This run uses the IHP SG13G2 PDK with a modified .lib file. The gates' delay, capacitance and power values were changed, so the results differ from those of the original IHP SG13G2. The other PDK files (.lef, .gds, wire RC) are unchanged.

File: src/rtl/bsg_cache_pkg.sv
`default_nettype none
// ============================================================================
//  Module   : bsg_cache_pkg
//  Purpose  : Shared cache types: packet opcodes plus the generic request
//             encodings used by the initiator-side packet encoder.
//  Revision : 1.0  initial release
// ============================================================================
package bsg_cache_pkg;

    localparam int c_OPCODE_WIDTH = 6;

    // Cache packet opcodes
    typedef enum logic [c_OPCODE_WIDTH-1:0] {
        LB        = 6'd0,
        LH        = 6'd1,
        LW        = 6'd2,
        LD        = 6'd3,
        LBU       = 6'd4,
        LHU       = 6'd5,
        LWU       = 6'd6,
        LDU       = 6'd7,
        SB        = 6'd8,
        SH        = 6'd9,
        SW        = 6'd10,
        SD        = 6'd11,
        LM        = 6'd12,
        SM        = 6'd13,
        TAGST     = 6'd16,
        TAGFL     = 6'd17,
        TAGLV     = 6'd18,
        TAGLA     = 6'd19,
        AFL       = 6'd24,
        AFLINV    = 6'd25,
        AINV      = 6'd26,
        ALOCK     = 6'd27,
        AUNLOCK   = 6'd28,
        AMOSWAP_W = 6'd32,
        AMOADD_W  = 6'd33,
        AMOXOR_W  = 6'd34,
        AMOAND_W  = 6'd35,
        AMOOR_W   = 6'd36,
        AMOMIN_W  = 6'd37,
        AMOMAX_W  = 6'd38,
        AMOMINU_W = 6'd39,
        AMOMAXU_W = 6'd40,
        AMOSWAP_D = 6'd48,
        AMOADD_D  = 6'd49,
        AMOXOR_D  = 6'd50,
        AMOAND_D  = 6'd51,
        AMOOR_D   = 6'd52,
        AMOMIN_D  = 6'd53,
        AMOMAX_D  = 6'd54,
        AMOMINU_D = 6'd55,
        AMOMAXU_D = 6'd56
    } bsg_cache_opcode_e;

    // Generic request class presented by the master
    typedef enum logic [1:0] {
        e_enc_load  = 2'd0,
        e_enc_store = 2'd1,
        e_enc_amo   = 2'd2,
        e_enc_maint = 2'd3
    } bsg_cache_enc_cmd_e;

    // Atomic operation selector; codes 9..15 are undefined
    typedef enum logic [3:0] {
        e_enc_amo_swap = 4'd0,
        e_enc_amo_add  = 4'd1,
        e_enc_amo_xor  = 4'd2,
        e_enc_amo_and  = 4'd3,
        e_enc_amo_or   = 4'd4,
        e_enc_amo_min  = 4'd5,
        e_enc_amo_max  = 4'd6,
        e_enc_amo_minu = 4'd7,
        e_enc_amo_maxu = 4'd8
    } bsg_cache_enc_amo_e;

    // Maintenance operation selector; codes 9..15 are undefined
    typedef enum logic [3:0] {
        e_enc_tagst   = 4'd0,
        e_enc_tagfl   = 4'd1,
        e_enc_taglv   = 4'd2,
        e_enc_tagla   = 4'd3,
        e_enc_afl     = 4'd4,
        e_enc_aflinv  = 4'd5,
        e_enc_ainv    = 4'd6,
        e_enc_alock   = 4'd7,
        e_enc_aunlock = 4'd8
    } bsg_cache_enc_maint_e;

endpackage
`default_nettype wire

File: src/rtl/bsg_counter_up_down.sv
`default_nettype none
// ============================================================================
//  Module   : bsg_counter_up_down
//  Purpose  : Up/down counter; simultaneous up and down leave it unchanged.
//             Callers are responsible for not stepping past 0 or MAX_VAL.
//  Revision : 1.0  initial release
// ============================================================================
module bsg_counter_up_down #(
    parameter  int MAX_VAL   = 4,
    localparam int CNT_WIDTH = $clog2(MAX_VAL + 1)
) (
    input  logic                 clk,
    input  logic                 rst,
    input  logic                 i_up,
    input  logic                 i_down,
    output logic [CNT_WIDTH-1:0] o_count
);

    localparam logic [CNT_WIDTH-1:0] c_ONE = CNT_WIDTH'(1);

    logic [CNT_WIDTH-1:0] r_count;

    assign o_count = r_count;

    // Net step of +1, -1 or hold
    always_ff @(posedge clk or posedge rst) begin
        if (rst) begin
            r_count <= '0;
        end else begin
            case ({i_up, i_down})
                2'b10:   r_count <= r_count + c_ONE;
                2'b01:   r_count <= r_count - c_ONE;
                default: r_count <= r_count;
            endcase
        end
    end

endmodule
`default_nettype wire

File: src/rtl/bsg_two_fifo.sv
`default_nettype none
// ============================================================================
//  Module   : bsg_two_fifo
//  Purpose  : Two-entry valid/ready FIFO. Accepts only when not full, so a
//             full buffer holds its head stable until it is consumed.
//  Revision : 1.0  initial release
// ============================================================================
module bsg_two_fifo #(
    parameter int WIDTH = 8
) (
    input  logic             clk,
    input  logic             rst,
    input  logic             i_v,
    input  logic [WIDTH-1:0] i_data,
    output logic             o_ready,
    output logic             o_v,
    output logic [WIDTH-1:0] o_data,
    input  logic             i_yumi
);

    logic [WIDTH-1:0] r_mem [2];
    logic             r_wptr;
    logic             r_rptr;
    logic [1:0]       r_count;
    logic             w_enq;
    logic             w_deq;

    assign o_ready = (r_count != 2'd2);
    assign o_v     = (r_count != 2'd0);
    assign o_data  = r_mem[r_rptr];
    assign w_enq   = i_v & o_ready;
    assign w_deq   = i_yumi & o_v;

    // Pointer and occupancy tracking; cleared asynchronously
    always_ff @(posedge clk or posedge rst) begin
        if (rst) begin
            r_wptr  <= 1'b0;
            r_rptr  <= 1'b0;
            r_count <= 2'd0;
        end else begin
            if (w_enq) r_wptr <= ~r_wptr;
            if (w_deq) r_rptr <= ~r_rptr;
            r_count <= r_count + {1'b0, w_enq} - {1'b0, w_deq};
        end
    end

    // Payload storage needs no reset: it is only observed while o_v is high
    always_ff @(posedge clk) begin
        if (w_enq) r_mem[r_wptr] <= i_data;
    end

endmodule
`default_nettype wire

File: src/rtl/bsg_cache_pkt_encoder.sv
`default_nettype none
// ============================================================================
//  Module   : bsg_cache_pkt_encoder
//  Purpose  : Encodes generic memory requests into cache packets, buffers
//             them in a two-entry FIFO and limits issue by outstanding count.
//  Revision : 1.0  initial release
// ============================================================================
module bsg_cache_pkt_encoder
    import bsg_cache_pkg::*;
#(
    parameter  int addr_width_p      = 32,
    parameter  int data_width_p      = 64,
    parameter  int max_outstanding_p = 4,
    localparam int c_MASK_WIDTH      = data_width_p / 8,
    localparam int c_PKT_WIDTH       = c_OPCODE_WIDTH + addr_width_p + data_width_p + c_MASK_WIDTH,
    localparam int c_CREDIT_WIDTH    = $clog2(max_outstanding_p + 1)
) (
    input  logic                      clk_i,
    input  logic                      reset_i,
    input  logic                      v_i,
    output logic                      ready_o,
    input  logic [1:0]                cmd_i,
    input  logic [1:0]                size_i,
    input  logic                      unsigned_i,
    input  logic                      mask_en_i,
    input  logic [3:0]                amo_op_i,
    input  logic [3:0]                maint_op_i,
    input  logic [addr_width_p-1:0]   addr_i,
    input  logic [data_width_p-1:0]   data_i,
    input  logic [c_MASK_WIDTH-1:0]   mask_i,
    output logic [c_PKT_WIDTH-1:0]    cache_pkt_o,
    output logic                      v_o,
    input  logic                      ready_i,
    input  logic                      resp_yumi_i,
    output logic                      error_o,
    output logic [c_CREDIT_WIDTH-1:0] credits_o
);

    typedef struct packed {
        bsg_cache_opcode_e          opcode;
        logic [addr_width_p-1:0]    addr;
        logic [data_width_p-1:0]    data;
        logic [c_MASK_WIDTH-1:0]    mask;
    } bsg_cache_pkt_s;

    localparam logic [c_CREDIT_WIDTH-1:0] c_MAX_CREDITS = c_CREDIT_WIDTH'(max_outstanding_p);
    // Double-word accesses cannot be expressed on a 32-bit data path
    localparam logic c_NO_DOUBLE = (data_width_p == 32);

    bsg_cache_enc_cmd_e   w_cmd;
    bsg_cache_enc_amo_e   w_amo;
    bsg_cache_enc_maint_e w_maint;
    bsg_cache_opcode_e    w_opcode;
    logic                 w_illegal;
    bsg_cache_pkt_s       w_pkt;
    logic                 w_fifo_ready;
    logic                 w_accept;
    logic                 w_enq;
    logic                 w_deq;
    logic                 w_credit_down;
    logic                 r_error;

    assign w_cmd   = bsg_cache_enc_cmd_e'(cmd_i);
    assign w_amo   = bsg_cache_enc_amo_e'(amo_op_i);
    assign w_maint = bsg_cache_enc_maint_e'(maint_op_i);

    // Request to opcode translation with illegal-combination detection
    always_comb begin
        w_opcode  = LB;
        w_illegal = 1'b0;
        case (w_cmd)
            e_enc_load: begin
                if (mask_en_i) begin
                    w_opcode = LM;
                end else begin
                    case (size_i)
                        2'b00:   w_opcode = unsigned_i ? LBU : LB;
                        2'b01:   w_opcode = unsigned_i ? LHU : LH;
                        2'b10:   w_opcode = unsigned_i ? LWU : LW;
                        default: begin
                            w_opcode  = unsigned_i ? LDU : LD;
                            w_illegal = c_NO_DOUBLE;
                        end
                    endcase
                end
            end
            e_enc_store: begin
                if (mask_en_i) begin
                    w_opcode = SM;
                end else begin
                    case (size_i)
                        2'b00:   w_opcode = SB;
                        2'b01:   w_opcode = SH;
                        2'b10:   w_opcode = SW;
                        default: begin
                            w_opcode  = SD;
                            w_illegal = c_NO_DOUBLE;
                        end
                    endcase
                end
            end
            e_enc_amo: begin
                // Only word and double atomics exist
                if (!size_i[1] || (size_i[0] && c_NO_DOUBLE)) w_illegal = 1'b1;
                case (w_amo)
                    e_enc_amo_swap: w_opcode = size_i[0] ? AMOSWAP_D : AMOSWAP_W;
                    e_enc_amo_add:  w_opcode = size_i[0] ? AMOADD_D  : AMOADD_W;
                    e_enc_amo_xor:  w_opcode = size_i[0] ? AMOXOR_D  : AMOXOR_W;
                    e_enc_amo_and:  w_opcode = size_i[0] ? AMOAND_D  : AMOAND_W;
                    e_enc_amo_or:   w_opcode = size_i[0] ? AMOOR_D   : AMOOR_W;
                    e_enc_amo_min:  w_opcode = size_i[0] ? AMOMIN_D  : AMOMIN_W;
                    e_enc_amo_max:  w_opcode = size_i[0] ? AMOMAX_D  : AMOMAX_W;
                    e_enc_amo_minu: w_opcode = size_i[0] ? AMOMINU_D : AMOMINU_W;
                    e_enc_amo_maxu: w_opcode = size_i[0] ? AMOMAXU_D : AMOMAXU_W;
                    default:        w_illegal = 1'b1;
                endcase
            end
            e_enc_maint: begin
                case (w_maint)
                    e_enc_tagst:   w_opcode = TAGST;
                    e_enc_tagfl:   w_opcode = TAGFL;
                    e_enc_taglv:   w_opcode = TAGLV;
                    e_enc_tagla:   w_opcode = TAGLA;
                    e_enc_afl:     w_opcode = AFL;
                    e_enc_aflinv:  w_opcode = AFLINV;
                    e_enc_ainv:    w_opcode = AINV;
                    e_enc_alock:   w_opcode = ALOCK;
                    e_enc_aunlock: w_opcode = AUNLOCK;
                    default:       w_illegal = 1'b1;
                endcase
            end
            default: w_illegal = 1'b1;
        endcase
    end

    // Packet assembly; mask only carries meaning for masked loads/stores
    always_comb begin
        w_pkt.opcode = w_opcode;
        w_pkt.addr   = addr_i;
        w_pkt.data   = data_i;
        w_pkt.mask   = mask_en_i ? mask_i : '0;
    end

    // Illegal requests pass through the same gate so they cannot bypass a
    // stalled buffer or credit limit
    assign ready_o       = w_fifo_ready & (credits_o < c_MAX_CREDITS);
    assign w_accept      = v_i & ready_o;
    assign w_enq         = w_accept & ~w_illegal;
    assign w_deq         = v_o & ready_i;
    assign w_credit_down = resp_yumi_i & (credits_o != '0);

    bsg_two_fifo #(
        .WIDTH (c_PKT_WIDTH)
    ) u_out_fifo (
        .clk     (clk_i),
        .rst     (reset_i),
        .i_v     (w_enq),
        .i_data  (w_pkt),
        .o_ready (w_fifo_ready),
        .o_v     (v_o),
        .o_data  (cache_pkt_o),
        .i_yumi  (w_deq)
    );

    bsg_counter_up_down #(
        .MAX_VAL (max_outstanding_p)
    ) u_credits (
        .clk     (clk_i),
        .rst     (reset_i),
        .i_up    (w_enq),
        .i_down  (w_credit_down),
        .o_count (credits_o)
    );

    // One-cycle pulse reporting a dropped illegal request
    always_ff @(posedge clk_i or posedge reset_i) begin
        if (reset_i) r_error <= 1'b0;
        else         r_error <= w_accept & w_illegal;
    end

    assign error_o = r_error;

    // A response with nothing outstanding indicates a broken master
    a_no_credit_underflow: assert property (
        @(posedge clk_i) disable iff (reset_i) !(resp_yumi_i && (credits_o == '0))
    );

endmodule
`default_nettype wire

File: config.mk
export PLATFORM = ihp-sg13g2
export DESIGN_NAME = bsg_cache_pkt_encoder
export DESIGN_NICKNAME = d
export VERILOG_FILES = /design/src/rtl/bsg_cache_pkg.sv /design/src/rtl/bsg_counter_up_down.sv /design/src/rtl/bsg_two_fifo.sv /design/src/rtl/bsg_cache_pkt_encoder.sv
export SDC_FILE = /design/constraint.sdc
export NUM_CORES = 1
export LEC_CHECK = 0
export ABC_AREA = 1
export BUFFER_PORTS_ARGS = -buffer_cell sg13g2_buf_2
export CORE_MARGIN = 20
export CORE_UTILIZATION = 60
export CTS_CLUSTER_DIAMETER = 60
export DETAILED_ROUTE_END_ITERATION = 8
export GPL_TIMING_DRIVEN = 0
export LIB_FILES = /design/modified/sg13g2_stdcell_typ_1p20V_25C.lib
export PLACE_DENSITY = 0.92
export SYNTH_ARGS = -nofsm -noshare
export SYNTH_HDL_FRONTEND = slang
export SYNTH_SLANG_ARGS = --single-unit
File: constraint.sdc
create_clock -name clk_i -period 3.9 [get_ports clk_i]
set_clock_uncertainty 0.05 [all_clocks]
set_input_delay 0.585 -clock clk_i [delete_from_list [all_inputs] [get_ports clk_i]]
set_output_delay 0.585 -clock clk_i [all_outputs]
set_load 0.02 [all_outputs]
File: ihp-sg13g2_excerpts/config.mk
# From ihp-sg13g2/config.mk (excerpt)
# The design's config.mk overrides what is set with ?=.
export DONT_USE_CELLS += \
sg13g2_lgcp_1 \
sg13g2_sighold \
sg13g2_slgcp_1 \
sg13g2_dfrbp_2
export IO_PLACER_V ?= Metal2
export IO_PLACER_H ?= Metal3
export CORE_MARGIN ?= 17.5
export PLACE_DENSITY ?= 0.65
export MIN_ROUTING_LAYER    ?= Metal2
export MAX_ROUTING_LAYER    ?= Metal5
File: ihp-sg13g2_excerpts/tech.lef
# From ihp-sg13g2/lef/sg13g2_tech.lef (excerpt)
LAYER Metal2
  TYPE ROUTING ;
  DIRECTION VERTICAL ;
  PITCH 0.48 ;
  WIDTH 0.20 ;
END Metal2
LAYER Metal3
  TYPE ROUTING ;
  DIRECTION HORIZONTAL ;
  PITCH 0.42 ;
  WIDTH 0.20 ;
END Metal3
LAYER Metal4
  TYPE ROUTING ;
  DIRECTION VERTICAL ;
  PITCH 0.48 ;
  WIDTH 0.20 ;
END Metal4
LAYER Metal5
  TYPE ROUTING ;
  DIRECTION HORIZONTAL ;
  PITCH 0.42 ;
  WIDTH 0.20 ;
END Metal5
# From ihp-sg13g2/lef/sg13g2_stdcell.lef (excerpt)
SITE CoreSite
  CLASS CORE ;
  SIZE 0.48 BY 3.78 ;
END CoreSite
File: ihp-sg13g2_excerpts/setRC.tcl
# From ihp-sg13g2/setRC.tcl (excerpt)
# kohm/um and pF/um, for estimates until the routed wires are extracted.
set_layer_rc -layer Metal2 -resistance 2.53519E-03 -capacitance 1.69121E-04
set_layer_rc -layer Metal3 -resistance 1.54329E-03 -capacitance 1.82832E-04
set_layer_rc -layer Metal4 -resistance 6.31424E-04 -capacitance 1.66454E-04
set_layer_rc -layer Metal5 -resistance 6.84051E-04 -capacitance 8.57431E-05
set_wire_rc -signal -resistance 2.07259E-03 -capacitance 1.73072E-04
set_wire_rc -clock -resistance 2.48603E-03 -capacitance 1.44812E-04
File: ihp-sg13g2_excerpts/modified/cells.lib
/* modified .lib: these are not the original PDK's values */
/* An excerpt, not the whole library; the values are the modified ones that the flow read. Cells:
   for some kinds of gate, the type with the most total area after synthesis of run 1. Some cells of
   the worst setup path after synthesis of run 1 are included. Some of that path's arcs have their
   delay table, with only the index points near the path's slews and loads. Of an arc's conditions,
   only those that set its delay on the path are kept. The other tables are samples, cut to their
   first index points. Other cells, attributes and tables are omitted. */
/* /design/modified/sg13g2_stdcell_typ_1p20V_25C.lib (modified) */
library (sg13g2_stdcell_typ_1p20V_25C) {
  delay_model : table_lookup;
  capacitive_load_unit (1,pf);
  leakage_power_unit : "1pW";
  time_unit : "1ns";
  voltage_unit : "1V";
  nom_voltage : 1.2;
  power_lut_template (POWER_7x7ds1) {
    variable_1 : input_transition_time;
    variable_2 : total_output_net_capacitance;
  }
  lu_table_template (TIMING_DELAY_7x7ds1) {
    variable_1 : input_net_transition;
    variable_2 : total_output_net_capacitance;
  }
  power_lut_template (passive_POWER_7x1ds1) {
    variable_1 : input_transition_time;
  }
  cell (sg13g2_a21oi_1) {
    area : 9.072;
    pin (Y) {
      direction : "output";
      function : "!((A1*A2)+B1)";
      timing () {
        related_pin : "B1";
        timing_sense : negative_unate;
        timing_type : combinational;
        when : "(A1 * !A2)";
        cell_rise (TIMING_DELAY_7x7ds1) {
          index_1 ("0.0186, 0.0966, 0.174");
          index_2 ("0.001, 0.0234, 0.039");
          values ( \
            "0.0455794, 0.183218, 0.276514", \
            "0.0736184, 0.219513, 0.313063", \
            "0.0907047, 0.254125, 0.348651" \
          );
        }
      }
    }
    pin (A1) {
      direction : "input";
      capacitance : 0.00289336;
      rise_capacitance : 0.00286648;
      fall_capacitance : 0.00292024;
    }
    pin (A2) {
      direction : "input";
      capacitance : 0.00292751;
      rise_capacitance : 0.00297199;
      fall_capacitance : 0.00288303;
    }
    pin (B1) {
      direction : "input";
      capacitance : 0.00276316;
      rise_capacitance : 0.00283085;
      fall_capacitance : 0.00269548;
    }
  }
  cell (sg13g2_a21oi_2) {
    area : 14.5152;
    cell_leakage_power : 210.63;
    pin (Y) {
      direction : "output";
      function : "!((A1*A2)+B1)";
    }
    pin (A1) {
      direction : "input";
      capacitance : 0.00558052;
      rise_capacitance : 0.00552779;
      fall_capacitance : 0.00563324;
    }
    pin (A2) {
      direction : "input";
      capacitance : 0.00583707;
      rise_capacitance : 0.00592451;
      fall_capacitance : 0.00574963;
    }
    pin (B1) {
      direction : "input";
      capacitance : 0.00541451;
      rise_capacitance : 0.00555038;
      fall_capacitance : 0.00527862;
    }
  }
  cell (sg13g2_and3_1) {
    area : 12.7008;
    cell_leakage_power : 117.33;
    pin (X) {
      direction : "output";
      function : "(A*B*C)";
      timing () {
        related_pin : "A";
        timing_sense : positive_unate;
        timing_type : combinational;
        cell_rise (TIMING_DELAY_7x7ds1) {
          index_1 ("0.0186, 0.0966");
          index_2 ("0.001, 0.0234, 0.039");
          values ( \
            "0.0719203, 0.132406, 0.167577", \
            "0.09736, 0.158254, 0.193655" \
          );
        }
      }
    }
    pin (A) {
      direction : "input";
      capacitance : 0.0019525;
      rise_capacitance : 0.00194702;
      fall_capacitance : 0.00195798;
    }
    pin (B) {
      direction : "input";
      capacitance : 0.0019361;
      rise_capacitance : 0.00196853;
      fall_capacitance : 0.00190366;
    }
    pin (C) {
      direction : "input";
      capacitance : 0.00194231;
      rise_capacitance : 0.00198399;
      fall_capacitance : 0.00190063;
    }
  }
  cell (sg13g2_buf_16) {
    area : 45.36;
    cell_leakage_power : 789.672;
    pin (X) {
      direction : "output";
      function : "A";
      timing () {
        related_pin : "A";
        timing_sense : positive_unate;
        timing_type : combinational;
        cell_rise (TIMING_DELAY_7x7ds1) {
          index_1 ("0.0186, 0.0966");
          index_2 ("0.001, 0.3744");
          values ( \
            "0.0654844, 0.152032", \
            "0.109524, 0.197468" \
          );
        }
      }
    }
    pin (A) {
      direction : "input";
      capacitance : 0.0131284;
      rise_capacitance : 0.0133486;
      fall_capacitance : 0.0129083;
    }
  }
  cell (sg13g2_dfrbpq_1) {
    area : 48.9888;
    cell_leakage_power : 265.468;
    pin (Q) {
      direction : "output";
      function : "IQ";
      timing () {
        related_pin : "CLK";
        timing_sense : non_unate;
        timing_type : rising_edge;
        cell_rise (TIMING_DELAY_7x7ds1) {
          index_1 ("0.0186, 0.0966");
          index_2 ("0.001, 0.0234");
          values ( \
            "0.12505, 0.177245", \
            "0.155106, 0.207762" \
          );
        }
      }
    }
    pin (CLK) {
      direction : "input";
      capacitance : 0.00213265;
      rise_capacitance : 0.0022864;
      fall_capacitance : 0.00195328;
      internal_power () {
        rise_power (passive_POWER_7x1ds1) {
          index_1 ("0.0186, 0.0966");
          values ( \
            "0.0079537, 0.00767556" \
          );
        }
      }
    }
    pin (D) {
      direction : "input";
      capacitance : 0.00109311;
      rise_capacitance : 0.00108534;
      fall_capacitance : 0.00110088;
    }
    pin (RESET_B) {
      direction : "input";
      capacitance : 0.00391673;
      rise_capacitance : 0.00392437;
      fall_capacitance : 0.00391035;
    }
    ff (IQ,IQN) {
      clear : "RESET_B'";
      clocked_on : "CLK";
      next_state : "D";
    }
  }
  cell (sg13g2_inv_1) {
    area : 5.4432;
    cell_leakage_power : 43.4722;
    pin (Y) {
      direction : "output";
      function : "!(A)";
    }
    pin (A) {
      direction : "input";
      capacitance : 0.00232263;
      rise_capacitance : 0.00236455;
      fall_capacitance : 0.00228073;
    }
  }
  cell (sg13g2_inv_4) {
    area : 10.8864;
    pin (Y) {
      direction : "output";
      function : "!(A)";
      timing () {
        related_pin : "A";
        timing_sense : negative_unate;
        timing_type : combinational;
        cell_rise (TIMING_DELAY_7x7ds1) {
          index_1 ("0.0186, 0.0966");
          index_2 ("0.001, 0.0936");
          values ( \
            "0.0223914, 0.113109", \
            "0.0416284, 0.169944" \
          );
        }
      }
    }
    pin (A) {
      direction : "input";
      capacitance : 0.00908909;
      rise_capacitance : 0.00925206;
      fall_capacitance : 0.00892604;
    }
  }
  cell (sg13g2_mux2_1) {
    area : 18.144;
    cell_leakage_power : 167.511;
    pin (X) {
      direction : "output";
      function : "(!S*A0)+(S*A1)";
      timing () {
        related_pin : "A0";
        timing_sense : positive_unate;
        timing_type : combinational;
        cell_rise (TIMING_DELAY_7x7ds1) {
          index_1 ("0.0186, 0.0966");
          index_2 ("0.001, 0.0234");
          values ( \
            "0.0653205, 0.123709", \
            "0.0946831, 0.153347" \
          );
        }
      }
      internal_power () {
        related_pin : "S";
        rise_power (POWER_7x7ds1) {
          index_1 ("0.0186, 0.0966, 0.174");
          index_2 ("0.001, 0.0234, 0.039");
          values ( \
            "0.00753372, 0.00784962, 0.00787244", \
            "0.00745791, 0.00775779, 0.00780626", \
            "0.00743201, 0.00767313, 0.00772425" \
          );
        }
      }
    }
    pin (A0) {
      direction : "input";
      capacitance : 0.00236347;
      rise_capacitance : 0.00239956;
      fall_capacitance : 0.00232737;
    }
    pin (A1) {
      direction : "input";
      capacitance : 0.00245192;
      rise_capacitance : 0.00248787;
      fall_capacitance : 0.00241597;
    }
    pin (S) {
      direction : "input";
      capacitance : 0.00429276;
      rise_capacitance : 0.0043321;
      fall_capacitance : 0.00425343;
    }
  }
  cell (sg13g2_nand2_1) {
    area : 7.2576;
    cell_leakage_power : 77.9958;
    pin (Y) {
      direction : "output";
      function : "!(A*B)";
    }
    pin (A) {
      direction : "input";
      capacitance : 0.00210673;
      rise_capacitance : 0.00213718;
      fall_capacitance : 0.00207628;
    }
    pin (B) {
      direction : "input";
      capacitance : 0.00217403;
      rise_capacitance : 0.0022601;
      fall_capacitance : 0.00208795;
    }
  }
  cell (sg13g2_nand3_1) {
    area : 9.072;
    pin (Y) {
      direction : "output";
      function : "!(A*B*C)";
      timing () {
        related_pin : "C";
        timing_sense : negative_unate;
        timing_type : combinational;
        cell_fall (TIMING_DELAY_7x7ds1) {
          index_1 ("0.0186, 0.0966");
          index_2 ("0.001, 0.0234, 0.039");
          values ( \
            "0.0645807, 0.21754, 0.322551", \
            "0.093669, 0.252852, 0.358426" \
          );
        }
      }
    }
    pin (A) {
      direction : "input";
      capacitance : 0.00210223;
      rise_capacitance : 0.00212849;
      fall_capacitance : 0.00207597;
    }
    pin (B) {
      direction : "input";
      capacitance : 0.00219693;
      rise_capacitance : 0.00227388;
      fall_capacitance : 0.00211997;
    }
    pin (C) {
      direction : "input";
      capacitance : 0.00217479;
      rise_capacitance : 0.00226318;
      fall_capacitance : 0.00208641;
    }
  }
  cell (sg13g2_nor2_2) {
    area : 10.8864;
    cell_leakage_power : 107.81;
    pin (Y) {
      direction : "output";
      function : "!(A+B)";
      timing () {
        related_pin : "A";
        timing_sense : negative_unate;
        timing_type : combinational;
        cell_fall (TIMING_DELAY_7x7ds1) {
          index_1 ("0.0186, 0.0966, 0.174");
          index_2 ("0.001, 0.0234");
          values ( \
            "0.027428, 0.0589476", \
            "0.0567123, 0.106681", \
            "0.0731831, 0.138954" \
          );
        }
      }
      internal_power () {
        related_pin : "B";
        rise_power (POWER_7x7ds1) {
          index_1 ("0.0186, 0.0966, 0.174");
          index_2 ("0.001, 0.0234, 0.039");
          values ( \
            "0.003361, 0.00400027, 0.00407868", \
            "0.00332282, 0.00355046, 0.00363959", \
            "0.00358139, 0.00349757, 0.00358379" \
          );
        }
      }
    }
    pin (A) {
      direction : "input";
      capacitance : 0.00464266;
      rise_capacitance : 0.00460608;
      fall_capacitance : 0.00467923;
    }
    pin (B) {
      direction : "input";
      capacitance : 0.00448346;
      rise_capacitance : 0.0046009;
      fall_capacitance : 0.00436601;
    }
  }
  cell (sg13g2_o21ai_1) {
    area : 9.072;
    cell_leakage_power : 88.648;
    pin (Y) {
      direction : "output";
      function : "!((A1+A2)*B1)";
      timing () {
        related_pin : "A1";
        timing_sense : negative_unate;
        timing_type : combinational;
        cell_rise (TIMING_DELAY_7x7ds1) {
          index_1 ("0.0186, 0.0966, 0.174");
          index_2 ("0.001, 0.0234");
          values ( \
            "0.0935781, 0.313078", \
            "0.133488, 0.358445", \
            "0.159438, 0.397271" \
          );
        }
      }
    }
    pin (A1) {
      direction : "input";
      capacitance : 0.00333783;
      rise_capacitance : 0.00342954;
      fall_capacitance : 0.00324613;
    }
    pin (A2) {
      direction : "input";
      capacitance : 0.00330719;
      rise_capacitance : 0.00349226;
      fall_capacitance : 0.00312212;
    }
    pin (B1) {
      direction : "input";
      capacitance : 0.00317753;
      rise_capacitance : 0.00326662;
      fall_capacitance : 0.00308844;
    }
  }
  cell (sg13g2_tiehi) {
    area : 7.2576;
    cell_leakage_power : 42.9689;
    pin (L_HI) {
      direction : "output";
      function : "1";
    }
  }
  cell (sg13g2_xnor2_1) {
    area : 14.5152;
    cell_leakage_power : 140.232;
    pin (Y) {
      direction : "output";
      function : "!(A^B)";
      timing () {
        related_pin : "A";
        timing_sense : non_unate;
        timing_type : combinational;
        cell_rise (TIMING_DELAY_7x7ds1) {
          index_1 ("0.0186, 0.0966");
          index_2 ("0.001, 0.0234");
          values ( \
            "0.0745227, 0.255389", \
            "0.112255, 0.299459" \
          );
        }
      }
    }
    pin (A) {
      direction : "input";
      capacitance : 0.00522826;
      rise_capacitance : 0.00525913;
      fall_capacitance : 0.0051974;
    }
    pin (B) {
      direction : "input";
      capacitance : 0.00473213;
      rise_capacitance : 0.00475194;
      fall_capacitance : 0.00471232;
    }
  }
}
The following results are with the modified .lib, not the original.
# Cells and area after synthesis of run 1, for the excerpt's cell types
[synth_cells_by_type]
columns = ["lib_cell", "n", "total_area_um2"]
rows = [
  ["dfrbpq_1", 228, 11169.4],
  ["nor2_2", 188, 2046.6],
  ["mux2_1", 110, 1995.8],
  ["a21oi_2", 94, 1364.4],
  ["a21oi_1", 130, 1179.4],
  ["buf_16", 22, 997.9],
  ["inv_1", 105, 571.5],
  ["nand2_1", 24, 174.2],
  ["nand3_1", 6, 54.4],
  ["xnor2_1", 3, 43.5],
  ["inv_4", 3, 32.7],
  ["and3_1", 2, 25.4],
  ["o21ai_1", 2, 18.1],
  ["tiehi", 1, 7.3],
  ["other types (18)", 117, 1402.4],
  ["all cells", 1035, 21083.2],
]

# Cell delays on the worst setup path before layout of run 1
# OpenSTA, ideal clock, no wires.
[synth_launch]
path_kind = "input to register"
input_arrival_ns = 0.5850
[synth_path_arcs]
columns = ["lib_cell", "pins", "edge_in_out", "input_transition_ns", "load_pF", "arc_delay_ns"]
rows = [
  ["buf_8", "A -> X", "fall -> fall", 0.0000, 0.0182, 0.0704],
  ["inv_4", "A -> Y", "fall -> rise", 0.0255, 0.0067, 0.0299],
  ["nor2_2", "B -> Y", "rise -> fall", 0.0214, 0.0139, 0.0429],
  ["inv_4", "A -> Y", "fall -> rise", 0.0410, 0.0070, 0.0345],
  ["nor2_2", "A -> Y", "rise -> fall", 0.0255, 0.0072, 0.0392],
  ["inv_2", "A -> Y", "fall -> rise", 0.0281, 0.0046, 0.0338],
  ["nand3_1", "C -> Y", "rise -> fall", 0.0252, 0.0065, 0.1046],
  ["buf_8", "A -> X", "fall -> fall", 0.0894, 0.0226, 0.1222],
  ["nor2_2", "B -> Y", "fall -> rise", 0.0309, 0.0067, 0.0606],
  ["buf_8", "A -> X", "rise -> rise", 0.0553, 0.0317, 0.1003],
  ["buf_16", "A -> X", "rise -> rise", 0.0360, 0.1268, 0.1046],
  ["buf_16", "A -> X", "rise -> rise", 0.0535, 0.0460, 0.0957],
  ["nor2_2", "B -> Y", "rise -> fall", 0.0315, 0.0027, 0.0293],
  ["a21oi_1", "B1 -> Y", "fall -> rise", 0.0212, 0.0011, 0.0470],
]
[synth_path_end]
arrival_ns = 1.5001
required_ns = 3.7504
setup_slack_ns = 2.2503

The following results are with the modified .lib, not the original.
==> metrics.md, run 1 <==
| Metric | Value |
|---|---|
| Drt first pass iters | 5 |
| Finished Layout Cells | 1601 |
| Final #Nets | 1717 |
| Crit path kind | reg2out |
| Post-synthesis sequential area ratio | 53.0% |
| Total grt overflow | 0 |
| Via count of the first global-routing pass | 9235 |
| Pleak | 464 nW |
| Startpoint types | flip-flop |
| Highest Clock Rate | 0.380 GHz |
| Critical path capture point type | output port |
| Initial antenna violation count | 0 |
| Critical Path RT | 3.26 ns |
| Synth unique cells | 32 |
| Most numerous cell on the critical path | buf_1 |
| Later-pin clock latency in the skew report | 0.33 ns |
| Remaining routing DRC violations | 0 |
| Primary FF master, synth | dfrbpq_1 |
| WL Metal2 | 26.8 mm |
| Period minus WS final | 2.63 ns |
| Max_cap viols | 0 |
| RePlAce Congestion | 0.561 |
| CTS tree | done |
| # rows | 48 |
| Post-synth top area share | 53.0% |
| Pwr Density | 324 nW/um^2 |
| Total power | 8.78 mW |
| Synth cell count leaders | dfrbpq_1, nor2_2, a21oi_1 |
| Hold Crit Class | reg2reg |
| First-pass GRT wire length | 71.0 mm |
| Post-CTS Setup Bufs | 0 |
| Die H | 227 microns |
| Final Cycle Share | 67.5% |
| Ant diodes | 0 |
| Mean area per synthesized cell | 20.4 sq um |
| Total CTS buffers | 40 |
| CP delay by family, top | buffers and inverters |
| Vias per inst | 5.47 |
| Setup TNS | 0 ns |
| Clk sinks | 228 |
| Layout overhead on the synthesized area | 28.4% |
| Clk root buf | buf_8 |
| Worst slew pin tran | 0.694 ns |
| GRT Overall Usage | 12.2% |
| Via count | 8765 |
| Post-route ant nets | 0 |
| Crit-path cells | buf_1, buf_1, buf_1, buf_1, buf_1, mux2_1, buf_2 |
| I/O pin total | 239 |
| Pins over their slew limit | 0 |
| Slew margin rel. | 72.3% |
| Max clock buf depth | 3 |
| Placed cell count | 1552 |
| Hold buffers post-CTS | 0 |
| Post-CTS sizing | 0 |
| Endpoints failing hold | 0 |
| Total Wirelength | 47.9 mm |
| Initial Util | 62.1% |
| Tap cells | 0 |
| Core area | 34000 sq um |
| Detailed Place HPWL | 37.2 mm |
| IO buf count | 237 |
| Syn Inst Count | 1035 |
| Max-fanout violation count | 0 |
| Crit-path max cell delay | 0.41 ns |
| Pin count of the biggest net entering global routing | 9 |
| Avg WL per Cell | 29.9 microns |
| Top-count cell post-synth | dfrbpq_1 |
| Netlist Area Pre-Place | 21100 sq um |
| CP bufs+invs | 6 |
| Post-Layout Inst Area | 27100 sq um |
| Status | finished clean |
| Flops & latches, synth | 228 |
| Wire length on Metal4 | 1.11 mm |
| Synth Warn # | 1 |
| Slowest CP cell | buf_1 |
| Die W | 227 microns |
| Yosys top cell by area | dfrbpq_1 |
| Worst-path clk slew | 0.03 ns |
| DRT iter0 DRCs | 451 |
| Post-placement cell area | 25300 sq um |
| Share of layout cells above drive strength 1 | 39.4% |
| Worst Path Max Fanout | 8 |
| R2R Setup Slk | 1.49 ns |
| Top cells by area, synth | dfrbpq_1, nor2_2, mux2_1 |
| Setup violators final | 0 |
| Die ar. | 51700 sq um |
| CTS H-Tree Depth | 3 |
| WL Metal3 | 20.0 mm |
| Worst EP arrival | 2.00 ns |
| RSZ-0062 raised after global routing | false |
| Peak VDD IR | 5850 uV |
[placed cells by master, fill, tap and decap left out, drive strengths merged, types with 3 or more instances in the layout]
master | synthesis | layout
buf | 68 | 410
nor2 | 235 | 235
dfrbpq | 228 | 228
a21oi | 224 | 224
tiehi | 1 | 220
inv | 111 | 116
mux2 | 110 | 110
nand2 | 28 | 28
nand3 | 6 | 6
nor2b | 4 | 4
xnor2 | 3 | 3
a22oi | 3 | 3
[where the power goes]
| part | total, mW | internal (mW) | switching (mW) |
|---|---|---|---|
| clock network | 1.50 | 0.886 | 0.618 |
| logic | 3.50 | 1.44 | 2.06 |
| registers | 3.77 | 3.36 | 0.408 |
| total | 8.78 | 5.69 | 3.08 |
[tightest hold or removal path, stage by stage (launching register included)]
cell and delay [ns]:
dfrbpq_1 0.14, nor2_2 0.06, a21oi_1 0.03
[metrics by stage]
step / hold slack [ns] / worst slack (ns) / util (%)
3_5_place_dp: 0.199 / 1.01 / 74.4
3_3_place_gp: 0.197 / 1.99 / 73.1
4_1_cts: 0.207 / 1.22 / 79.7
2_1_floorplan: 0.189 / 2.25 / -
5_1_grt: 0.217 / 1.09 / 79.7
6_report: 0.207 / 1.27 / 79.7
[layout make-up]
| cell class | instances | area [sq um] |
|---|---|---|
| tie | 220 | 1600 |
| multi-input combinational | 627 | 7470 |
| clock inverter | 5 | 30.8 |
| fill | 1245 | 6890 |
| timing repair buffer | 298 | 2590 |
| buffer | 68 | 1800 |
| clock buffer | 44 | 1780 |
| sequential | 228 | 11200 |
| inverter | 111 | 637 |
[per-layer routing]
metal   track usage, %  vias to the layer above  share of wire (%)
Metal1               -                     4482                  -
Metal2            32.1                     4086                 56
Metal3            18.1                      197                 42
Metal4           0.111                        0                2.3
Metal5               0                        -                  0
[path summary, 6_finish.rpt]
path,from,endpoint,depth (start not counted)
min in group asynchronous,reset_i,u_out_fifo.r_rptr,2
hold reg to reg,u_out_fifo.r_mem[1][88],u_out_fifo.r_mem[1][88],2
hold / removal,u_out_fifo.r_mem[1][88],u_out_fifo.r_mem[1][88],2
max in group asynchronous,reset_i,u_out_fifo.r_count[0],2
setup reg to reg,u_out_fifo.r_count[1],u_out_fifo.r_mem[1][65],15
setup / recovery,u_out_fifo.r_rptr,cache_pkt_o[79],7
[flip-flops by register name (all words and copies together), names as in the netlist]
name and cells:
u_out_fifo.r_count 2, u_credits.o_count 3, u_out_fifo.r_mem 220, u_out_fifo.r_rptr 1
error_o 1, u_out_fifo.r_wptr 1
[cell families after synthesis]
group / after synthesis / synth area share, %
mux: 110 / 9.47
xor+xnor: 3 / 0.207
simple gates: 283 / 13.3
compound gates: 231 / 12.4
other cells: 1 / 0.0344
flops: 228 / 53.0
buf+inv: 179 / 11.5
Note: power is estimated with default switching activity, not from simulation.
==> inputs of run 2 (changes only) <==
--- a/config.mk
+++ b/config.mk
@@ -5,15 +5,15 @@
 export SDC_FILE = /design/constraint.sdc
 export NUM_CORES = 1
 export LEC_CHECK = 0
-export ABC_AREA = 1
+export ABC_AREA = 0
 export BUFFER_PORTS_ARGS = -buffer_cell sg13g2_buf_2
 export CORE_MARGIN = 20
-export CORE_UTILIZATION = 60
+export CORE_UTILIZATION = 49
 export CTS_CLUSTER_DIAMETER = 60
 export DETAILED_ROUTE_END_ITERATION = 8
 export GPL_TIMING_DRIVEN = 0
 export LIB_FILES = /design/modified/sg13g2_stdcell_typ_1p20V_25C.lib
-export PLACE_DENSITY = 0.92
+export PLACE_DENSITY = 0.82
 export SYNTH_ARGS = -nofsm -noshare
 export SYNTH_HDL_FRONTEND = slang
 export SYNTH_SLANG_ARGS = --single-unit
==> constraint.sdc (replaced) <==
create_clock -name clk_i -period 2.3 [get_ports clk_i]
set_clock_uncertainty 0.05 [all_clocks]
set_input_delay 0.345 -clock clk_i [delete_from_list [all_inputs] [get_ports clk_i]]
set_output_delay 0.345 -clock clk_i [all_outputs]
set_load 0.02 [all_outputs]
The following results are with the modified .lib, not the original.
==> metrics.md, run 2 <==
| Metric | Value |
|---|---|
| Status | finished clean |
| Hold Crit Class | in2reg |
| Final Cycle Share | 92.5% |
| Max-fanout violation count | 0 (unchanged) |
| Pin count of the biggest net entering global routing | 9 (unchanged) |
| Pwr Density | 560 nW/um^2 (+73%) |
| Top cells by area, synth | dfrbpq_1, mux2_1, buf_8 |
| Setup crit start | u_out_fifo.r_rptr |
| Worst EP arrival | 1.73 ns (-0.27 ns) |
| Worst Path Max Fanout | 8 (unchanged) |
| Flops & latches, synth | 228 (unchanged) |
| WHS | 0.155 ns (-0.0522 ns) |
| Simple-Gate Fraction of Synth Area | 3.34% (-10 points) |
| First-pass GRT wire length | 56.9 mm (-20%) |
| Hold path startpoint | data_i[34] |
| RePlAce Congestion | 0.551 (-1.8%) |
| Initial Util | 49.9% (-12 points) |
| I/O pin total | 239 (unchanged) |
| Later-pin clock latency in the skew report | 0.32 ns (about the same) |
| Post-synth top area share | 59.6% (+6.7 points) |
| Vias per inst | 5.31 (-2.9%) |
| Worst Reg-to-Reg Cells | 10 (-5) |
| Yosys top cell by area | dfrbpq_1 |
| Primary FF master, synth | dfrbpq_1 |
| Netlist Area Pre-Place | 18700 sq um (-11%) |
| Syn Inst Count | 718 (-31%) |
| Highest Clock Rate | 0.470 GHz |
| Top-count cell post-synth | mux2_1 |
| RSZ-0062 raised after global routing | false |
| Worst r2r dst | u_out_fifo.r_mem[1][103] |
| Biggest register | u_out_fifo.r_mem |
| Synth cell count leaders | mux2_1, dfrbpq_1, nand2_1 |
| Slew margin rel. | 82.9% (+11 points) |
| Reg2reg start | u_out_fifo.r_count[1] |
| GRT Overall Usage | 9.10% (-3.1 points) |
| Most common cell after layout, fill and taps aside | mux2_1 |
| Worst slew pin tran | 0.429 ns (-0.266 ns) |
| Synth unique cells | 29 (-9.4%) |
| Mean area per synthesized cell | 26.1 sq um (+28%) |
| Core area | 37600 sq um (+11%) |
| Worst-path clk slew | 0.03 ns (about the same) |
| Die ar. | 55500 sq um (+7.2%) |
| Die W | 236 microns (+3.5%) |
| Critical path capture point type | output port |
| Total Wirelength | 38.6 mm (-19%) |
| Worst Hold Path EP | u_out_fifo.r_mem[0][42] |
| Clk root buf | buf_8 |
| CTS tree | done |
| # rows | 51 (+6.3%) |
| Initial antenna violation count | 0 (unchanged) |
| Detailed Place HPWL | 31.0 mm (-17%) |
| Max_cap viols | 0 (unchanged) |
| Clk sinks | 228 (unchanged) |
| Ant diodes | 0 (unchanged) |
| Avg WL per Cell | 30.7 microns (+2.5%) |
| Pleak | 704 nW (+52%) |
| Post-synthesis sequential area ratio | 59.6% (+6.7 points) |
| Critical Path RT | 1.90 ns (-1.36 ns) |
| Tap cells | 0 (unchanged) |
| Crit path kind | reg2out |
| Multiplexer share of the synthesized area | 29.9% (+20 points) |
| Xor/xnor share of the synthesized area | 0.310% (+0.10 points) |
| Period minus WS final | 2.13 ns |
| Die H | 236 microns (+3.5%) |
| Startpoint types | flip-flop |
| Post-route ant nets | 0 (unchanged) |
| Peak VDD IR | 6270 uV (+7.1%) |
| Share of layout cells above drive strength 1 | 26.0% (-13 points) |
| Setup violators final | 0 (unchanged) |
| Layout overhead on the synthesized area | 31.0% |
| Final #Nets | 1375 (-20%) |
| Compound-cell area share of the yosys netlist | 2.19% (-10 points) |
| Largest register FFs | 220 (unchanged) |
| Endpoints failing hold | 0 (unchanged) |
| Hold Path Depth | 2 (unchanged) |
| Synth Warn # | 1 (unchanged) |
| Fillers | 1727 (+39%) |
| IO buf count | 234 (-1.3%) |
| Total CTS buffers | 40 (unchanged) |
| Post-CTS Setup Bufs | 0 (unchanged) |
| R2R Setup Slk | 0.31 ns (-1.18 ns) |
| Via count | 6690 (-24%) |
| Drt first pass iters | 4 (-1) |
| Pins over their slew limit | 0 (unchanged) |
| Total grt overflow | 0 (unchanged) |
| Max clock buf depth | 3 (unchanged) |
| Most frequent cells in the layout | mux2_1, buf_2, dfrbpq_1, tiehi, buf_1 |
| Post-placement cell area | 22700 sq um (-10%) |
| DRT iter0 DRCs | 265 (-41%) |
| Remaining routing DRC violations | 0 (unchanged) |
| Via count of the first global-routing pass | 7530 (-18%) |
| Post-Layout Inst Area | 24500 sq um (-9.4%) |
| CTS H-Tree Depth | 3 (unchanged) |
| Largest family of logic cells by synthesized area | multiplexers |
==> run 2: cell types whose count changed after synthesis, sizes merged, moves of 3 or more <==
| cell | before | now |
|---|---|---|
| a22oi | 3 | 0 |
| a21oi | 224 | 11 |
| buf | 68 | 53 |
| mux2 | 110 | 309 |
| o21ai | 2 | 28 |
| inv | 111 | 8 |
| nand2 | 28 | 34 |
| nor2 | 235 | 5 |
| or4 | 0 | 3 |
| or3 | 0 | 3 |
| nor2b | 4 | 11 |
==> run 2: cell type report <==
type / instances / area, sq um / share of cell area [%]
buffer: 53 / 807 / 3.29
clock buffer: 44 / 1760 / 7.16
clock inverter: 5 / 32.7 / 0.133
inverter: 8 / 45.4 / 0.185
multi-input combinational: 428 / 6700 / 27.3
sequential: 228 / 11200 / 45.5
tie: 220 / 1600 / 6.51
timing repair buffer: 273 / 2420 / 9.87
==> run 2: cells by family (layout without fill, tap and decap cells) <==
group / after synthesis / after routing
AOI/OAI and AO/OA: 43 / 43
xor gates and xnor gates: 4 / 4
buffers and inverters: 61 / 383
DFF: 228 / 228
muxes: 309 / 309
other: 1 / 220
and+or+nand+nor: 72 / 72
==> run 2: where the power goes <==
group,switching (mW),internal [mW],total (mW)
combinational,2.55,2.31,4.86
sequential,0.575,5.80,6.38
clock,1.00,1.48,2.49
==> run 2: stage by stage <==
| step | power, mW | setup TNS (ns) | instances | utilization, % | worst slack [ns] |
|---|---|---|---|---|---|
| 6_report | 13.7 | 0 | 1259 | 65.3 | 0.172 |
| 5_1_grt | 14.5 | 0 | 1259 | 65.3 | 0.00196 |
| 4_1_cts | 13.9 | 0 | 1259 | 65.3 | 0.00890 |
| 3_5_place_dp | 11.3 | -5.84 | 1210 | 60.5 | -0.142 |
| 3_3_place_gp | 11.1 | 0 | 1171 | 59.7 | 0.573 |
| 2_1_floorplan | 9.48 | 0 | 937 | - | 0.932 |
==> run 2: how the worst max path moves through the flow <==
stage / to / slack, ns / cells after the start
floorplan: u_out_fifo.r_mem[0][100] / 0.93 / 8
global placement: cache_pkt_o[36] / 0.57 / 5
detailed placement: u_out_fifo.r_mem[1][103] / -0.14 / 12
CTS: cache_pkt_o[102] / 0.009 / 7
global route: cache_pkt_o[36] / 0.002 / 7
finish: cache_pkt_o[36] / 0.17 / 7
==> run 2: per-layer routing <==
layer | vias up | wire, microns | track usage (%)
Metal5 | - | 14 | 0
Metal4 | 2 | 217 | 0
Metal3 | 50 | 17200 | 14.6
Metal2 | 3056 | 21200 | 22.6
Metal1 | 3582 | - | -
==> run 2: critical path, cell delays in order, from the launching register on <==
cell and delay [ns]:
dfrbpq_1 0.13, buf_1 0.12, buf_1 0.11, buf_1 0.22
buf_1 0.27, buf_4 0.25, mux2_1 0.17, buf_2 0.13
==> run 2: what timing repair did <==
action / in CTS / in global routing
gates cloned: 0 / 0
hold buffers: 0 / 0
pin swaps: 0 / 0
gates resized for setup: 3 / 5
setup endpoints to repair: 20 / 35
==> inputs of run 3 (changes only) <==
--- a/config.mk
+++ b/config.mk
@@ -9,11 +9,13 @@
 export BUFFER_PORTS_ARGS = -buffer_cell sg13g2_buf_2
 export CORE_MARGIN = 20
 export CORE_UTILIZATION = 49
+export CTS_BUF_LIST = sg13g2_buf_16
 export CTS_CLUSTER_DIAMETER = 60
 export DETAILED_ROUTE_END_ITERATION = 8
 export GPL_TIMING_DRIVEN = 0
 export LIB_FILES = /design/modified/sg13g2_stdcell_typ_1p20V_25C.lib
 export PLACE_DENSITY = 0.82
+export RECOVER_POWER = 50
 export SYNTH_ARGS = -nofsm -noshare
 export SYNTH_HDL_FRONTEND = slang
 export SYNTH_SLANG_ARGS = --single-unit
The following results are with the modified .lib, not the original.
==> metrics.md, run 3 (synthesized netlist as in run 2, its figures left out) <==
| Metric | Value |
|---|---|
| Status | finished clean |
| # rows | 51 (unchanged) |
| Detailed Place HPWL | 31.0 mm (unchanged) |
| Worst Path Max Fanout | 8 (unchanged) |
| Clk sinks | 228 (unchanged) |
| Remaining routing DRC violations | 0 (unchanged) |
| Ant diodes | 0 (unchanged) |
| Post-route ant nets | 0 (unchanged) |
| Later-pin clock latency in the skew report | 0.28 ns (-0.04 ns) |
| Drt first pass iters | 4 (unchanged) |
| Share of layout cells above drive strength 1 | 23.3% (-2.7 points) |
| Worst Hold Path EP | u_out_fifo.r_mem[0][42] |
| Pin count of the biggest net entering global routing | 9 (unchanged) |
| Die ar. | 55500 sq um (unchanged) |
| Worst r2r dst | u_out_fifo.r_mem[1][103] |
| Hold buffers post-CTS | 0 (unchanged) |
| Largest register FFs | 220 (unchanged) |
| Die W | 236 microns (unchanged) |
| Crit-path max cell delay | 0.35 ns (+0.08 ns) |
| Crit-path cells | buf_2, buf_1, buf_1, and4_1, buf_2, or4_1, buf_8, buf_16, buf_1, buf_8, buf_1, mux2_1 |
| Finished Layout Cells | 1259 (unchanged) |
| Slowest CP cell | buf_1 |
| Pleak | 703 nW (-0.20%) |
| Biggest register | u_out_fifo.r_mem |
| RePlAce Congestion | 0.551 (unchanged) |
| WHS | 0.197 ns (+0.0425 ns) |
| Avg WL per Cell | 30.7 microns (about the same) |
| Final core occ | 65.2% (-0.13 points) |
| Initial Util | 49.9% (unchanged) |
| Placed cell count | 1210 (unchanged) |
| Most numerous cell on the critical path | buf_1 |
| Via count | 6703 (+0.19%) |
| Via count of the first global-routing pass | 7523 (-0.093%) |
| Layout overhead on the synthesized area | 30.7% |
| Highest Clock Rate | 0.471 GHz (+0.25%) |
| Slew margin rel. | 82.9% (about the same) |
| Setup violators final | 0 (unchanged) |
| Worst Reg-to-Reg Cells | 11 (+1) |
| First-pass GRT wire length | 57.0 mm (+0.10%) |
| Fillers | 1745 (+1.0%) |
| Max clock buf depth | 3 (unchanged) |
| CTS tree | done |
| I/O pin total | 239 (unchanged) |
| Hold path startpoint | data_i[34] |
| DRT iter0 DRCs | 203 (-23%) |
| Final Cycle Share | 92.3% (-0.24 points) |
| Most frequent cells in the layout | mux2_1, buf_2, dfrbpq_1, tiehi, buf_1 |
| Max-fanout violation count | 0 (unchanged) |
| GRT Overall Usage | 9.11% (+0.010 points) |
| Reg area | 11200 sq um (unchanged) |
| Pwr Density | 565 nW/um^2 (+0.95%) |
| Worst-path clk slew | 0.03 ns (about the same) |
| Period minus WS final | 2.12 ns (-0.00541 ns) |
| CP bufs+invs | 9 (+3) |
| Total power | 13.8 mW (+0.75%) |
| Crit path kind | in2reg |
| Reg2reg start | u_out_fifo.r_count[0] |
| CTS H-Tree Depth | 3 (unchanged) |
| Hold Path Depth | 2 (unchanged) |
| Post-CTS Setup Bufs | 0 (unchanged) |
| Setup TNS | 0 ns (unchanged) |
| Pins over their slew limit | 0 (unchanged) |
| Vias per inst | 5.32 (+0.19%) |
| Worst EP arrival | 2.26 ns (+0.53 ns) |
| Total grt overflow | 0 (unchanged) |
| Max_cap viols | 0 (unchanged) |
| RSZ-0062 raised after global routing | false |
| Critical Path RT | 2.44 ns (+0.54 ns) |
| CP delay by family, top | buffers and inverters |
| R2R Setup Slk | 0.26 ns (-0.05 ns) |
| Worst slew pin tran | 0.429 ns (+0.0000699 ns) |
| Tap cells | 0 (unchanged) |
| Most common cell after layout, fill and taps aside | mux2_1 |
| Core area | 37600 sq um (unchanged) |
| Total Wirelength | 38.6 mm (about the same) |
| Footprint of the multi-input gates | 6700 sq um (about the same) |
| Initial antenna violation count | 0 (unchanged) |
| Die H | 236 microns (unchanged) |
| Total CTS buffers | 40 (unchanged) |
| Peak VDD IR | 6210 uV (-0.88%) |
| Startpoint types | input pin |
| Critical path capture point type | flip-flop |
| Endpoints failing hold | 0 (unchanged) |
| Post-CTS sizing | 2 (-1) |
| Clk root buf | buf_16 |
| Hold Crit Class | in2reg |
| Final #Nets | 1375 (unchanged) |
| IO buf count | 234 (unchanged) |
-- run 3: stage by stage --
step	setup WS (ns)	area [sq um]
after CTS	0.0283	24700
final	0.177	24500
after global routing	0.0114	24500
after global placement	0.573	22400
after detailed placement	-0.142	22700
after floorplan	0.932	20300
-- run 3: cell type report --
class                   count  area share (%)
inverters                   8           0.185
repair buffers            273            9.79
plain buffers              53            2.55
clock buffers              42            7.78
flip-flops and latches    228            45.6
tie cells                 220            6.52
clock inverters             7           0.193
multi-input cells         428            27.4
-- run 3: worst max path at each step --
| stage | from | endpoint | cells after the start |
|---|---|---|---|
| floorplan | maint_op_i[2] | u_out_fifo.r_mem[0][100] | 8 |
| global placement | u_out_fifo.r_rptr | cache_pkt_o[36] | 5 |
| detailed placement | cmd_i[0] | u_out_fifo.r_mem[1][103] | 12 |
| CTS | u_out_fifo.r_rptr | cache_pkt_o[19] | 7 |
| global route | u_out_fifo.r_rptr | cache_pkt_o[11] | 7 |
| finish | cmd_i[0] | u_out_fifo.r_mem[1][103] | 12 |
-- run 3: layer usage --
metal	routed length (microns)	vias up	global-route usage (%)	share of wire [%]
Metal1	-	3590	-	-
Metal2	21100	3056	22.4	55
Metal3	17300	55	14.8	45
Metal4	229	2	0	0.59
Metal5	1	-	0	0.0026
-- run 3: power breakdown --
part | switching (mW) | total (mW) | internal (mW)
Clock | 1.03 | 2.65 | 1.62
Sequential | 0.572 | 6.37 | 5.80
Combinational | 2.55 | 4.80 | 2.26
